--- src/rtl/controlador_mem_dados_pkg.sv ---
// pkg_mem_dados: widths, controller state encoding and the queued request
// record shared by the data-memory controller and its request queue.
package pkg_mem_dados;

   localparam int LARG_END  = 8;
   localparam int LARG_DADO = 8;

   // OCIOSO: nothing issued; ACESSO: one memory cycle in flight;
   // RESPOSTA: load data held for the consumer.
   typedef enum logic [1:0] {
      OCIOSO   = 2'd0,
      ACESSO   = 2'd1,
      RESPOSTA = 2'd2
   } estado_t;

   // One queued load/store, 17 bits: {escrita, endereco, dado}.
   typedef struct packed {
      logic                 escrita;
      logic [LARG_END-1:0]  endereco;
      logic [LARG_DADO-1:0] dado;
   } requisicao_t;

endpackage

--- src/rtl/controlador_mem_dados_fila.sv ---
// fila_requisicoes: in-order request queue for the data-memory controller.
// Depth PROF_FILA (power of two, >= 2); pointers carry one extra wrap bit so
// full and empty are told apart without a counter. Storage is not reset;
// only the pointers are, which empties the queue.
module fila_requisicoes
   import pkg_mem_dados::*;
#(
   parameter int PROF_FILA = 4
) (
   input  logic        clk_i,
   input  logic        rst_i,
   input  logic        push_i,
   input  requisicao_t dado_i,
   input  logic        pop_i,
   output requisicao_t dado_o,
   output logic        cheia_o,
   output logic        vazia_o
);

   localparam int             PTR_W = $clog2(PROF_FILA);
   localparam logic [PTR_W:0] UM    = 1;

   requisicao_t    mem_q [PROF_FILA];
   logic [PTR_W:0] wr_ptr_q;
   logic [PTR_W:0] rd_ptr_q;
   logic           faz_push;
   logic           faz_pop;

   assign faz_push = push_i && !cheia_o;
   assign faz_pop  = pop_i && !vazia_o;

   assign vazia_o = (wr_ptr_q == rd_ptr_q);
   assign cheia_o = (wr_ptr_q[PTR_W] != rd_ptr_q[PTR_W]) &&
                    (wr_ptr_q[PTR_W-1:0] == rd_ptr_q[PTR_W-1:0]);
   assign dado_o  = mem_q[rd_ptr_q[PTR_W-1:0]];

   // Read/write pointers; reset empties the queue.
   always_ff @(posedge clk_i) begin
      if (rst_i) begin
         wr_ptr_q <= '0;
         rd_ptr_q <= '0;
      end else begin
         if (faz_push) wr_ptr_q <= wr_ptr_q + UM;
         if (faz_pop)  rd_ptr_q <= rd_ptr_q + UM;
      end
   end

   // Entry storage written on accepted push.
   always_ff @(posedge clk_i) begin
      if (faz_push) mem_q[wr_ptr_q[PTR_W-1:0]] <= dado_i;
   end

endmodule

--- src/rtl/controlador_mem_dados.sv ---
// controlador_mem_dados: initiator side of the data-memory bus. Requests are
// queued in order, issued one memory cycle each on EscMem/LerMem, and load
// data is returned through a valid/ready response port.
// Optional macro CTRL_MEM_CONTADORES_EN adds saturating load/store counters.
//
// Handshakes: a transfer happens on a posedge where valid and ready are both
// high; valid, once raised, holds with stable payload until that edge, and
// ready may depend combinationally on the receiver's own state only.
module controlador_mem_dados
   import pkg_mem_dados::*;
#(
   parameter int PROF_FILA = 4
) (
   input  logic                 clock,
   input  logic                 reset,
   input  logic                 req_valido,
   output logic                 req_pronto,
   input  logic                 req_escrita,
   input  logic [LARG_END-1:0]  req_endereco,
   input  logic [LARG_DADO-1:0] req_dado,
   output logic                 resp_valido,
   input  logic                 resp_pronto,
   output logic [LARG_DADO-1:0] resp_dado,
   output logic [LARG_END-1:0]  Endereco,
   output logic [LARG_DADO-1:0] DadoEscrito,
   output logic                 EscMem,
   output logic                 LerMem,
   input  logic [LARG_DADO-1:0] DadoLido,
   output logic                 ocupado,
`ifdef CTRL_MEM_CONTADORES_EN
   output logic [15:0]          cont_leituras,
   output logic [15:0]          cont_escritas,
`endif
   output estado_t              estado_dbg
);

   estado_t              estado_q, estado_d;
   logic [LARG_END-1:0]  end_q, end_d;
   logic [LARG_DADO-1:0] dado_esc_q, dado_esc_d;
   logic                 esc_q, esc_d;
   logic                 ler_q, ler_d;
   logic                 resp_valido_q, resp_valido_d;
   logic [LARG_DADO-1:0] resp_dado_q, resp_dado_d;

   requisicao_t          req_in;
   requisicao_t          cabeca;
   logic                 cheia;
   logic                 vazia;
   logic                 push;
   logic                 pop;

   assign req_pronto = !reset && !cheia;
   assign push       = req_valido && req_pronto;
   assign req_in     = {req_escrita, req_endereco, req_dado};

   fila_requisicoes #(
      .PROF_FILA (PROF_FILA)
   ) u_fila (
      .clk_i   (clock),
      .rst_i   (reset),
      .push_i  (push),
      .dado_i  (req_in),
      .pop_i   (pop),
      .dado_o  (cabeca),
      .cheia_o (cheia),
      .vazia_o (vazia)
   );

   // Next state: issue from the queue head, hold load data until taken.
   always_comb begin
      estado_d      = estado_q;
      end_d         = end_q;
      dado_esc_d    = dado_esc_q;
      esc_d         = 1'b0;
      ler_d         = 1'b0;
      resp_valido_d = resp_valido_q;
      resp_dado_d   = resp_dado_q;
      pop           = 1'b0;
      case (estado_q)
         OCIOSO: begin
            if (!vazia) begin
               pop      = 1'b1;
               end_d    = cabeca.endereco;
               estado_d = ACESSO;
               if (cabeca.escrita) begin
                  dado_esc_d = cabeca.dado;
                  esc_d      = 1'b1;
               end else begin
                  ler_d = 1'b1;
               end
            end
         end
         ACESSO: begin
            if (esc_q) begin
               // Store completes at this edge; chain the next op directly.
               if (!vazia) begin
                  pop   = 1'b1;
                  end_d = cabeca.endereco;
                  if (cabeca.escrita) begin
                     dado_esc_d = cabeca.dado;
                     esc_d      = 1'b1;
                  end else begin
                     ler_d = 1'b1;
                  end
               end else begin
                  estado_d = OCIOSO;
               end
            end else begin
               // DadoLido settled on the falling edge of this cycle.
               resp_dado_d   = DadoLido;
               resp_valido_d = 1'b1;
               estado_d      = RESPOSTA;
            end
         end
         RESPOSTA: begin
            if (resp_pronto) begin
               resp_valido_d = 1'b0;
               estado_d      = OCIOSO;
            end
         end
         default: estado_d = OCIOSO;
      endcase
   end

   // State and registered bus/response outputs.
   always_ff @(posedge clock) begin
      if (reset) begin
         estado_q      <= OCIOSO;
         end_q         <= '0;
         dado_esc_q    <= '0;
         esc_q         <= 1'b0;
         ler_q         <= 1'b0;
         resp_valido_q <= 1'b0;
         resp_dado_q   <= '0;
      end else begin
         estado_q      <= estado_d;
         end_q         <= end_d;
         dado_esc_q    <= dado_esc_d;
         esc_q         <= esc_d;
         ler_q         <= ler_d;
         resp_valido_q <= resp_valido_d;
         resp_dado_q   <= resp_dado_d;
      end
   end

   assign Endereco    = end_q;
   assign DadoEscrito = dado_esc_q;
   assign EscMem      = esc_q;
   assign LerMem      = ler_q;
   assign resp_valido = resp_valido_q;
   assign resp_dado   = resp_dado_q;
   assign ocupado     = !vazia || (estado_q != OCIOSO);
   assign estado_dbg  = estado_q;

`ifdef CTRL_MEM_CONTADORES_EN
   logic [15:0] cont_ler_q;
   logic [15:0] cont_esc_q;

   // Count each op as its ACESSO cycle closes; saturate at all-ones.
   always_ff @(posedge clock) begin
      if (reset) begin
         cont_ler_q <= '0;
         cont_esc_q <= '0;
      end else if (estado_q == ACESSO) begin
         if (ler_q && (cont_ler_q != 16'hFFFF)) cont_ler_q <= cont_ler_q + 16'd1;
         if (esc_q && (cont_esc_q != 16'hFFFF)) cont_esc_q <= cont_esc_q + 16'd1;
      end
   end

   assign cont_leituras = cont_ler_q;
   assign cont_escritas = cont_esc_q;
`endif

endmodule

--- config.mk ---
export PLATFORM = asap7
export DESIGN_NAME = controlador_mem_dados
export DESIGN_NICKNAME = d
export VERILOG_FILES = /design/src/rtl/controlador_mem_dados_pkg.sv /design/src/rtl/controlador_mem_dados_fila.sv /design/src/rtl/controlador_mem_dados.sv
export SDC_FILE = /design/constraint.sdc
export NUM_CORES = 1
export LEC_CHECK = 0
export ABC_AREA = 1
export BUFFER_PORTS_ARGS = -buffer_cell BUFx4_ASAP7_75t_R
export CAP_MARGIN = 20
export CORE_MARGIN = 1
export CORE_UTILIZATION = 54
export CORNER = TC
export DETAILED_ROUTE_END_ITERATION = 8
export PLACE_DENSITY = 0.86
export SLEW_MARGIN = 0
export SYNTH_ARGS = -nofsm -noshare
export SYNTH_HDL_FRONTEND = slang
export SYNTH_SLANG_ARGS = --single-unit
export TNS_END_PERCENT = 30
--- constraint.sdc ---
# times in ps, capacitances in fF
create_clock -name clock -period 290 [get_ports clock]
set_input_delay 58 -clock clock [delete_from_list [all_inputs] [get_ports clock]]
set_output_delay 58 -clock clock [all_outputs]
set_load 5 [all_outputs]
==> metrics.log, run 1 <==
INFO  metric timing.critical_path.slowest_cell_delay = 69 ps
INFO  metric dpl_cell_area = 90.8 um2
INFO  metric overflow = 0
INFO  metric die_area = 210 um2
INFO  metric run_status = finished, violations left
INFO  metric yosysUniqueCellTypes = 21
INFO  metric synthAdderAreaFrac = 0
INFO  metric worst-slew-pin-transition = 106 ps
INFO  metric synth.avg_cell_area = about 0.13 um2
INFO  metric whs_path_depth = 2
INFO  metric max_freq = 3.29 GHz
INFO  metric cap_viol_max_count = 0
INFO  metric via_count = around 5.4k
INFO  metric finalSetupViolCount = 2
INFO  metric path_cells = XNOR2x2 -> NAND2x1 -> OR4x1 -> BUFx6f
INFO  metric crit_path_start_kind = flop
INFO  metric critical_path_peak_fanout = 4
INFO  metric worstSetupEndpointType = primary output
INFO  metric buffer_ports.inserted = 59
INFO  metric placed_cells = 792
INFO  metric globalRoutem4Util = 0.0213
INFO  metric final_skew = 6.54 ps
INFO  metric mappedNetlistNets = about 700
INFO  metric synth-async-reset-ratio = 0
INFO  metric antenna-diode-count = 0
INFO  metric reg2reg_depth = 8
INFO  metric cts_hold_buf = 0
INFO  metric ys.warnings.count = 1
INFO  metric rsz0062_at_grt = true
INFO  metric totalWireLength = 1.49 mm
INFO  metric num-fill-cells = just under 800
INFO  metric critical_path_required = approximately 230 ps
INFO  metric critPathArrivalTime = ~250 ps
INFO  metric min-delay-path-class = input port to flop
INFO  metric timing.final.crit_period = 304 ps
INFO  metric global_route_wire_length_before_repair = 2.48 mm
INFO  metric starting_density = 0.545
INFO  metric worst_slack = -14.0 ps
INFO  metric synth_xor_area_frac = 0.0133
INFO  metric synth_ff_type = DFFHQNx1
INFO  metric hpwlAfterDp = between 1 and 1.5 mm
INFO  metric clock_tree_from_tritoncts = built
INFO  metric min_period_over_period = 1.05
INFO  metric gr-usage-m3 = 0.187
INFO  metric synth_seq_area_share = 0.363
INFO  metric grt_util_all_layers = 0.0912
INFO  metric synthDominantAreaCellType = DFFHQNx1
INFO  metric drtPass1Iterations = 4
INFO  metric synthTopCellsByCount = 111 x INVx1, 105 x DFFHQNx1, 79 x NAND2x1
INFO  metric dr.first_iter.drc_count = between 100 and 150
INFO  metric power.static_leakage = between 70 and 80 nW
INFO  metric timing.final.hold_violations = 0
INFO  metric grt_max_degree = 35
INFO  metric die_width = ~15 um
INFO  metric syn2layout_area_growth = 10.7%
INFO  metric clkLatencyLatePin = slightly below 70 ps
INFO  metric hold_path_startpoint = DadoLido[1]
INFO  metric clk_root_buffer_cell = BUFx4
INFO  metric holdPathEnd = resp_dado[1]
INFO  metric gp_congestion = about 0.56
INFO  metric count_of_state_elements_after_synthesis = around 110
INFO  metric grt-busiest-layer = M2
INFO  metric cellPowerDensity = roughly 18,000 mW/mm2
INFO  metric synth-simple-area-share = 0.284
INFO  metric grt_use_m2 = 0.206
INFO  metric gate_count_post_synth = 672
INFO  metric core.rowCount = 46
INFO  metric final_cell_area = slightly above 90 um2
INFO  metric post_drt_wl_per_cell = 1.83 um
INFO  metric path_buf_inv = 1
INFO  metric rr_startpoint = u_fila.rd_ptr_q[0]
INFO  metric drc = 0
INFO  metric r2r_setup_slack = 7 ps
INFO  metric instances_no_fill = slightly above 800
INFO  metric die_y = around 15 um
INFO  metric timing.slew.headroom = 0.668
INFO  metric yosys.cell_count.top_type = INVx1
INFO  metric max-clock-path-buffers = 2
INFO  metric num-nets-final = about 750
INFO  metric placeableCoreArea = approximately 150 um2
INFO  metric ant_nets = 0
INFO  metric first_global_vias = 5,298
INFO  metric cts_made_buffers = 9
INFO  metric synth_compound_area_frac = 0.221
INFO  metric timing_worst_setup_path_type = flop to primary output
INFO  metric mappedNetlistArea = 84.4 um2
INFO  metric r2r_endpoint = u_fila.mem_q[1][10]
INFO  metric synth_largest_type_area_fraction = 0.363
INFO  metric h_tree_depth = 3
INFO  metric cts.clk_slew.worst_paths = approximately 28 ps
INFO  metric drive_gt1_frac = 0.225
INFO  metric clock_sink_count = around 110
INFO  metric critPathTopFamily = flip-flops
INFO  metric worst_path_max_delay_cell = DFFHQNx1
INFO  metric synth_area_leaders = DFFHQNx1 36%, NAND3x1 13%, OAI21x1 11%
INFO  metric floorplan.io_pins = 60
INFO  metric post_drt_via_cell_ratio = 6.67
INFO  metric synth_comb_area_leader = simple AND/OR/NAND/NOR gates
INFO  metric violations = setup timing
INFO  metric final_max_slew_viol_count = 0
INFO  metric peakVddDrop = ~5200 uV
per-stage QoR:
stage                     utilization  power [mW]  hold WS, ps  setup TNS [ps]  setup slack, ps
after global placement          0.586        1.46         62.6               0             18.7
after global routing            0.603        1.76         13.8           -37.1            -22.8
after CTS                       0.601        1.71         17.2           -20.5            -15.0
after detailed placement        0.586        1.47         63.7               0             13.3
after floorplan                     -        1.31         61.4               0             18.7
final                           0.603        1.71         19.3           -16.5            -14.0
cell families after synthesis:
| group | Yosys count |
|---|---|
| simple gates | 208 |
| compound gates | 180 |
| buf+inv | 172 |
| flops | 105 |
| xor+xnor | 7 |
layout by cell type (no fill, tap or decap):
cell,synthesis,layout
BUFx2,42,1
AOI211x1,2,2
AOI21x1,7,7
NAND2x2,9,9
NOR2x2,5,5
BUFx6f,9,8
BUFx10,0,2
INVx2,2,2
NOR2x1,23,23
AND3x1,11,11
XNOR2x2,4,4
NAND3x1,68,68
BUFx4,0,66
XOR2x2,3,3
OR4x1,1,1
OAI21x1,77,77
BUFx4f,0,4
BUFx3,8,29
AND2x2,12,12
NAND2x1,79,79
AO21x1,76,76
INVx1,111,111
OA21x2,18,18
DFFHQNx1,105,105
where the power goes:
group | switching [mW] | internal (mW)
Clock | 0.136 | 0.113
Sequential | 0.0549 | 0.614
Combinational | 0.444 | 0.344
Total | 0.634 | 1.07
repair_timing:
item / in CTS / in global routing
gates resized for setup: 4 / 0
setup endpoints to repair: 2 / 17
pin swaps: 4 / 2
endpoints found under the hold margin: 0 / 0
setup buffers: 4 / 3
cell type report:
type	instances	area, um2	share of cell area
Multi-Input combinational cell	395	43.7	0.468
Sequential cell	105	30.6	0.328
Timing Repair Buffer	94	9.52	0.102
Tap cell	92	2.68	0.0287
Inverter	113	4.97	0.0532
Clock buffer	16	1.87	0.0200
routing by layer:
| metal | routed length [um] | up-vias |
|---|---|---|
| M1 | - | 2202 |
| M2 | 557 | 2926 |
| M3 | 746 | 275 |
| M4 | 147 | 34 |
| M5 | 38 | 0 |
| M6 | 0 | 0 |
| M7 | 0 | - |
sequential cells by signal, summed over array words and instances (netlist names), named ones only:
register         count
DadoEscrito          8
Endereco             8
EscMem               1
LerMem               1
estado_dbg           2
resp_dado            8
resp_valido          1
u_fila.mem_q        68
u_fila.rd_ptr_q      3
u_fila.wr_ptr_q      3
worst reg2reg max path, stage by stage (launching register included):
cell	delay [ps]
DFFHQNx1	69
XOR2x2	37
NOR2x1	16
AOI21x1	18
BUFx3	24
NAND2x2	16
BUFx6f	34
OAI21x1	42
NAND2x1	16
how the worst max path moves through the flow:
stage                            start                 end  slack [ps]  cells after the start
finish              u_fila.rd_ptr_q[0]             ocupado         -14                      4
global route        u_fila.rd_ptr_q[0]             ocupado         -23                      4
CTS                 u_fila.rd_ptr_q[0]             ocupado         -15                      4
detailed placement  u_fila.rd_ptr_q[0]  u_fila.mem_q[3][5]          13                      7
global placement    u_fila.rd_ptr_q[0]  u_fila.mem_q[3][5]          19                      7
floorplan           u_fila.rd_ptr_q[2]  u_fila.mem_q[3][0]          19                      7
(Power assumes the default switching activity.)
==> run 2, diff against run 1 <==
--- a/config.mk
+++ b/config.mk
@@ -8,6 +8,7 @@
 export ABC_AREA = 1
 export BUFFER_PORTS_ARGS = -buffer_cell BUFx4_ASAP7_75t_R
 export CAP_MARGIN = 20
+export CORE_ASPECT_RATIO = 1.1
 export CORE_MARGIN = 1
 export CORE_UTILIZATION = 54
 export CORNER = TC
==> run 2 against run 1 <==
  * The flow still finishes with violations (setup timing)
  * Utilization rose by 0.23 points
  * Sequential share of layout area rose by 0.082 points
  * Wire length is 0.60% lower
  * Clock skew shrank 1.2 ps
  * Via count down 1.0%
  * Sequential cell count did not move
  * Cell area is 0.25% lower
  * Worst setup slack better by 4.1 ps
  * Worst hold slack worse by 0.86 ps
  * Global-route usage down 0.25 points
  * Clock power shrank 14%
  * Register-to-register slack gained 9.5 ps
  * Critical endpoint unchanged
  * Largest cell class unchanged
  * Highest routed layer unchanged
==> metrics.log, run 2 (same netlist as run 1, synthesis figures left out) <==
INFO  metric netSwitchingPower = 636 uW (+0.26%)
INFO  metric max_freq = 3.34 GHz (+1.4%)
INFO  metric core.rowCount = 48 (+4.3%)
INFO  metric worst_slack = -9.84 ps (+4.15 ps)
INFO  metric r2r_endpoint = u_fila.mem_q[3][1]
INFO  metric path_cells = XNOR2x2 -> NAND2x1 -> OR4x1 -> BUFx6f
INFO  metric global_route_wire_length_before_repair = 2.43 mm (-2.4%)
INFO  metric floorplan.io_pins = 60 (unchanged)
INFO  metric max-clock-path-buffers = 2 (unchanged)
INFO  metric cp-startpoint = u_fila.wr_ptr_q[1]
INFO  metric critPathArrivalTime = 242 ps (-4 ps)
INFO  metric rsz0062_at_grt = true
INFO  metric timing.critical_path.slowest_cell_delay = 67 ps (about the same)
INFO  metric placeableCoreArea = 154 um2 (-0.62%)
INFO  metric drive_gt1_frac = 0.223 (-0.00292)
INFO  metric r2r_setup_slack = 17 ps (+10 ps)
INFO  metric internal_power_consumption = 1.03 mW (-4.0%)
INFO  metric run_status = finished, violations left
INFO  metric dr.first_iter.drc_count = 83 (-33%)
INFO  metric die_y = 15.1 um (+4.2%)
INFO  metric cap_viol_max_count = 0 (unchanged)
INFO  metric worst_path_max_delay_cell = DFFHQNx1
INFO  metric power.share.combinational = 0.470 (+0.008)
INFO  metric largest_reg_flops = 68 (unchanged)
INFO  metric clkLatencyLatePin = 68 ps (about the same)
INFO  metric drc = 0 (unchanged)
INFO  metric overflow = 0 (unchanged)
INFO  metric hold_path_startpoint = DadoLido[4]
INFO  metric leading_cell_type_in_the_layout_fill_and_taps_excluded = INVx1
INFO  metric post_drt_wl_per_cell = 1.82 um (-0.60%)
INFO  metric critPathTopFamily = flip-flops
INFO  metric clk_root_buffer_cell = BUFx4
INFO  metric place_worst_setup_slack = 13.3 ps (+0.0474 ps)
INFO  metric critical_path_peak_fanout = 3 (-1)
INFO  metric syn2layout_area_growth = 10.4%
INFO  metric power.static_leakage = 79.2 nW (-0.58%)
INFO  metric sequentialPowerShare = 0.402 (+0.010)
INFO  metric cts.clk_slew.worst_paths = 30 ps (about the same)
INFO  metric post_drt_via_cell_ratio = 6.60 (-1.0%)
INFO  metric totalWireLength = 1.48 mm (-0.60%)
INFO  metric violations = setup timing
INFO  metric buffer_ports.inserted = 59 (unchanged)
INFO  metric ant_nets = 0 (unchanged)
INFO  metric fraction_of_power_spent_switching_nets = 0.382 (+0.0102)
INFO  metric rr_startpoint = u_fila.wr_ptr_q[1]
INFO  metric reg2reg_depth = 7 (-1)
INFO  metric timing.slew.headroom = 0.706 (+0.0385)
INFO  metric clock_sink_count = 105 (unchanged)
INFO  metric clkPwrFrac = 0.129 (-0.017)
INFO  metric timing.final.hold_violations = 0 (unchanged)
INFO  metric fin_total_pwr = 1.67 mW (-2.4%)
INFO  metric starting_density = 0.548 (+0.00340)
INFO  metric holdPathEnd = resp_dado[4]
INFO  metric min_period_over_period = 1.03 (-0.0143)
INFO  metric critical_path_required = 232 ps (about the same)
INFO  metric via_count = 5,380 (-1.0%)
INFO  metric num-nets-final = 743 (-0.54%)
INFO  metric drtPass1Iterations = 4 (unchanged)
INFO  metric h_tree_depth = 3 (unchanged)
INFO  metric leading_cell_types_in_the_layout_fill_and_taps_excluded = 111 x INVx1, 105 x DFFHQNx1, 79 x NAND2x1
INFO  metric final_max_slew_viol_count = 0 (unchanged)
INFO  metric clock_tree_from_tritoncts = built
INFO  metric crit_path_start_kind = flop
INFO  metric whs_path_depth = 2 (unchanged)
INFO  metric path_buf_inv = 1 (unchanged)
INFO  metric hpwlAfterDp = 1.05 mm (-1.8%)
INFO  metric worst-slew-pin-transition = 94.0 ps (-12.3 ps)
INFO  metric die_width = 13.9 um (-4.0%)
INFO  metric finalSetupViolCount = 2 (unchanged)
INFO  metric cellPowerDensity = 17,900 mW/mm2 (-2.2%)
INFO  metric grt_util_all_layers = 0.0887 (-0.00249)
INFO  metric first_global_vias = 5,234 (-1.2%)
INFO  metric timing_worst_setup_path_type = flop to primary output
INFO  metric final.hold.worst_slack = 18.4 ps (-0.859 ps)
INFO  metric gp_congestion = 0.564 (+1.1%)
INFO  metric antenna-diode-count = 0 (unchanged)
INFO  metric min-delay-path-class = input port to flop
INFO  metric worstSetupEndpointType = primary output
INFO  metric cts_made_buffers = 9 (unchanged)
INFO  metric die_area = 210 um2 (about the same)
INFO  metric timing.final.crit_period = 300 ps (-4.15 ps)
INFO  metric peakVddDrop = 4740 uV (-8.8%)
INFO  metric final_core_util = 0.605 (+0.00225)
INFO  metric grt_max_degree = 50 (+43%)
INFO  metric final_skew = 5.39 ps (-1.15 ps)
run 2: power groups by stage:
stage | combinational [mW] | sequential [mW] | clock, mW
floorplan | 0.623 | 0.682 | 0
global placement | 0.763 | 0.688 | 0
detailed placement | 0.773 | 0.691 | 0
CTS | 0.783 | 0.669 | 0.216
global route | 0.818 | 0.676 | 0.228
finish | 0.782 | 0.669 | 0.214
run 2: per-stage QoR:
| step | setup TNS [ps] | instances | cell area [um2] |
|---|---|---|---|
| 6_report | -12.6 | 815 | 93.2 |
| 3_3_place_gp | 0 | 794 | 90.9 |
| 4_1_cts | -12.9 | 814 | 92.8 |
| 3_5_place_dp | 0 | 794 | 90.9 |
| 2_1_floorplan | 0 | 672 | 84.4 |
| 5_1_grt | -29.0 | 815 | 93.2 |
run 2: cell type report:
type | instances | area, um2
well taps | 96 | 2.80
clock inverters | 4 | 0.350
multi-input cells | 395 | 43.8
flip-flops and latches | 105 | 30.6
clock buffers | 12 | 1.14
fillers | 743 | 60.8
inverters | 113 | 4.97
repair buffers | 90 | 9.49
run 2: worst max-delay path by stage:
stage                              end  slack, ps  depth (start not counted)
floorplan           u_fila.mem_q[3][0]         19                          7
global placement    u_fila.mem_q[3][1]         16                          7
CTS                            ocupado        -10                          4
global route                   ocupado        -18                          4
finish                         ocupado        -10                          4
detailed placement  u_fila.mem_q[3][1]         13                          7
run 2: repair_timing:
| item | in CTS | in global routing |
|---|---|---|
| pin swaps | 3 | 2 |
| gates resized for setup | 4 | 3 |
| gates cloned | 0 | 1 |
| hold buffers | 0 | 0 |
| setup buffers | 4 | 0 |
| endpoints found under the setup margin | 2 | 33 |
run 2: layer usage:
layer	wire length [um]	track usage
M3	777	0.192
M7	0	0
M5	36	0.0227
M4	135	0.0213
M2	531	0.192
M6	0	0
run 2: worst reg2reg max path: cells and delay by family, from the launching register on:
kind	cells	stage delay, ps
buffers and inverters	1	50
and+or+nand+nor	4	85
AOI/OAI and AO/OA	1	16
xor gates and xnor gates	1	41
DFF	1	68
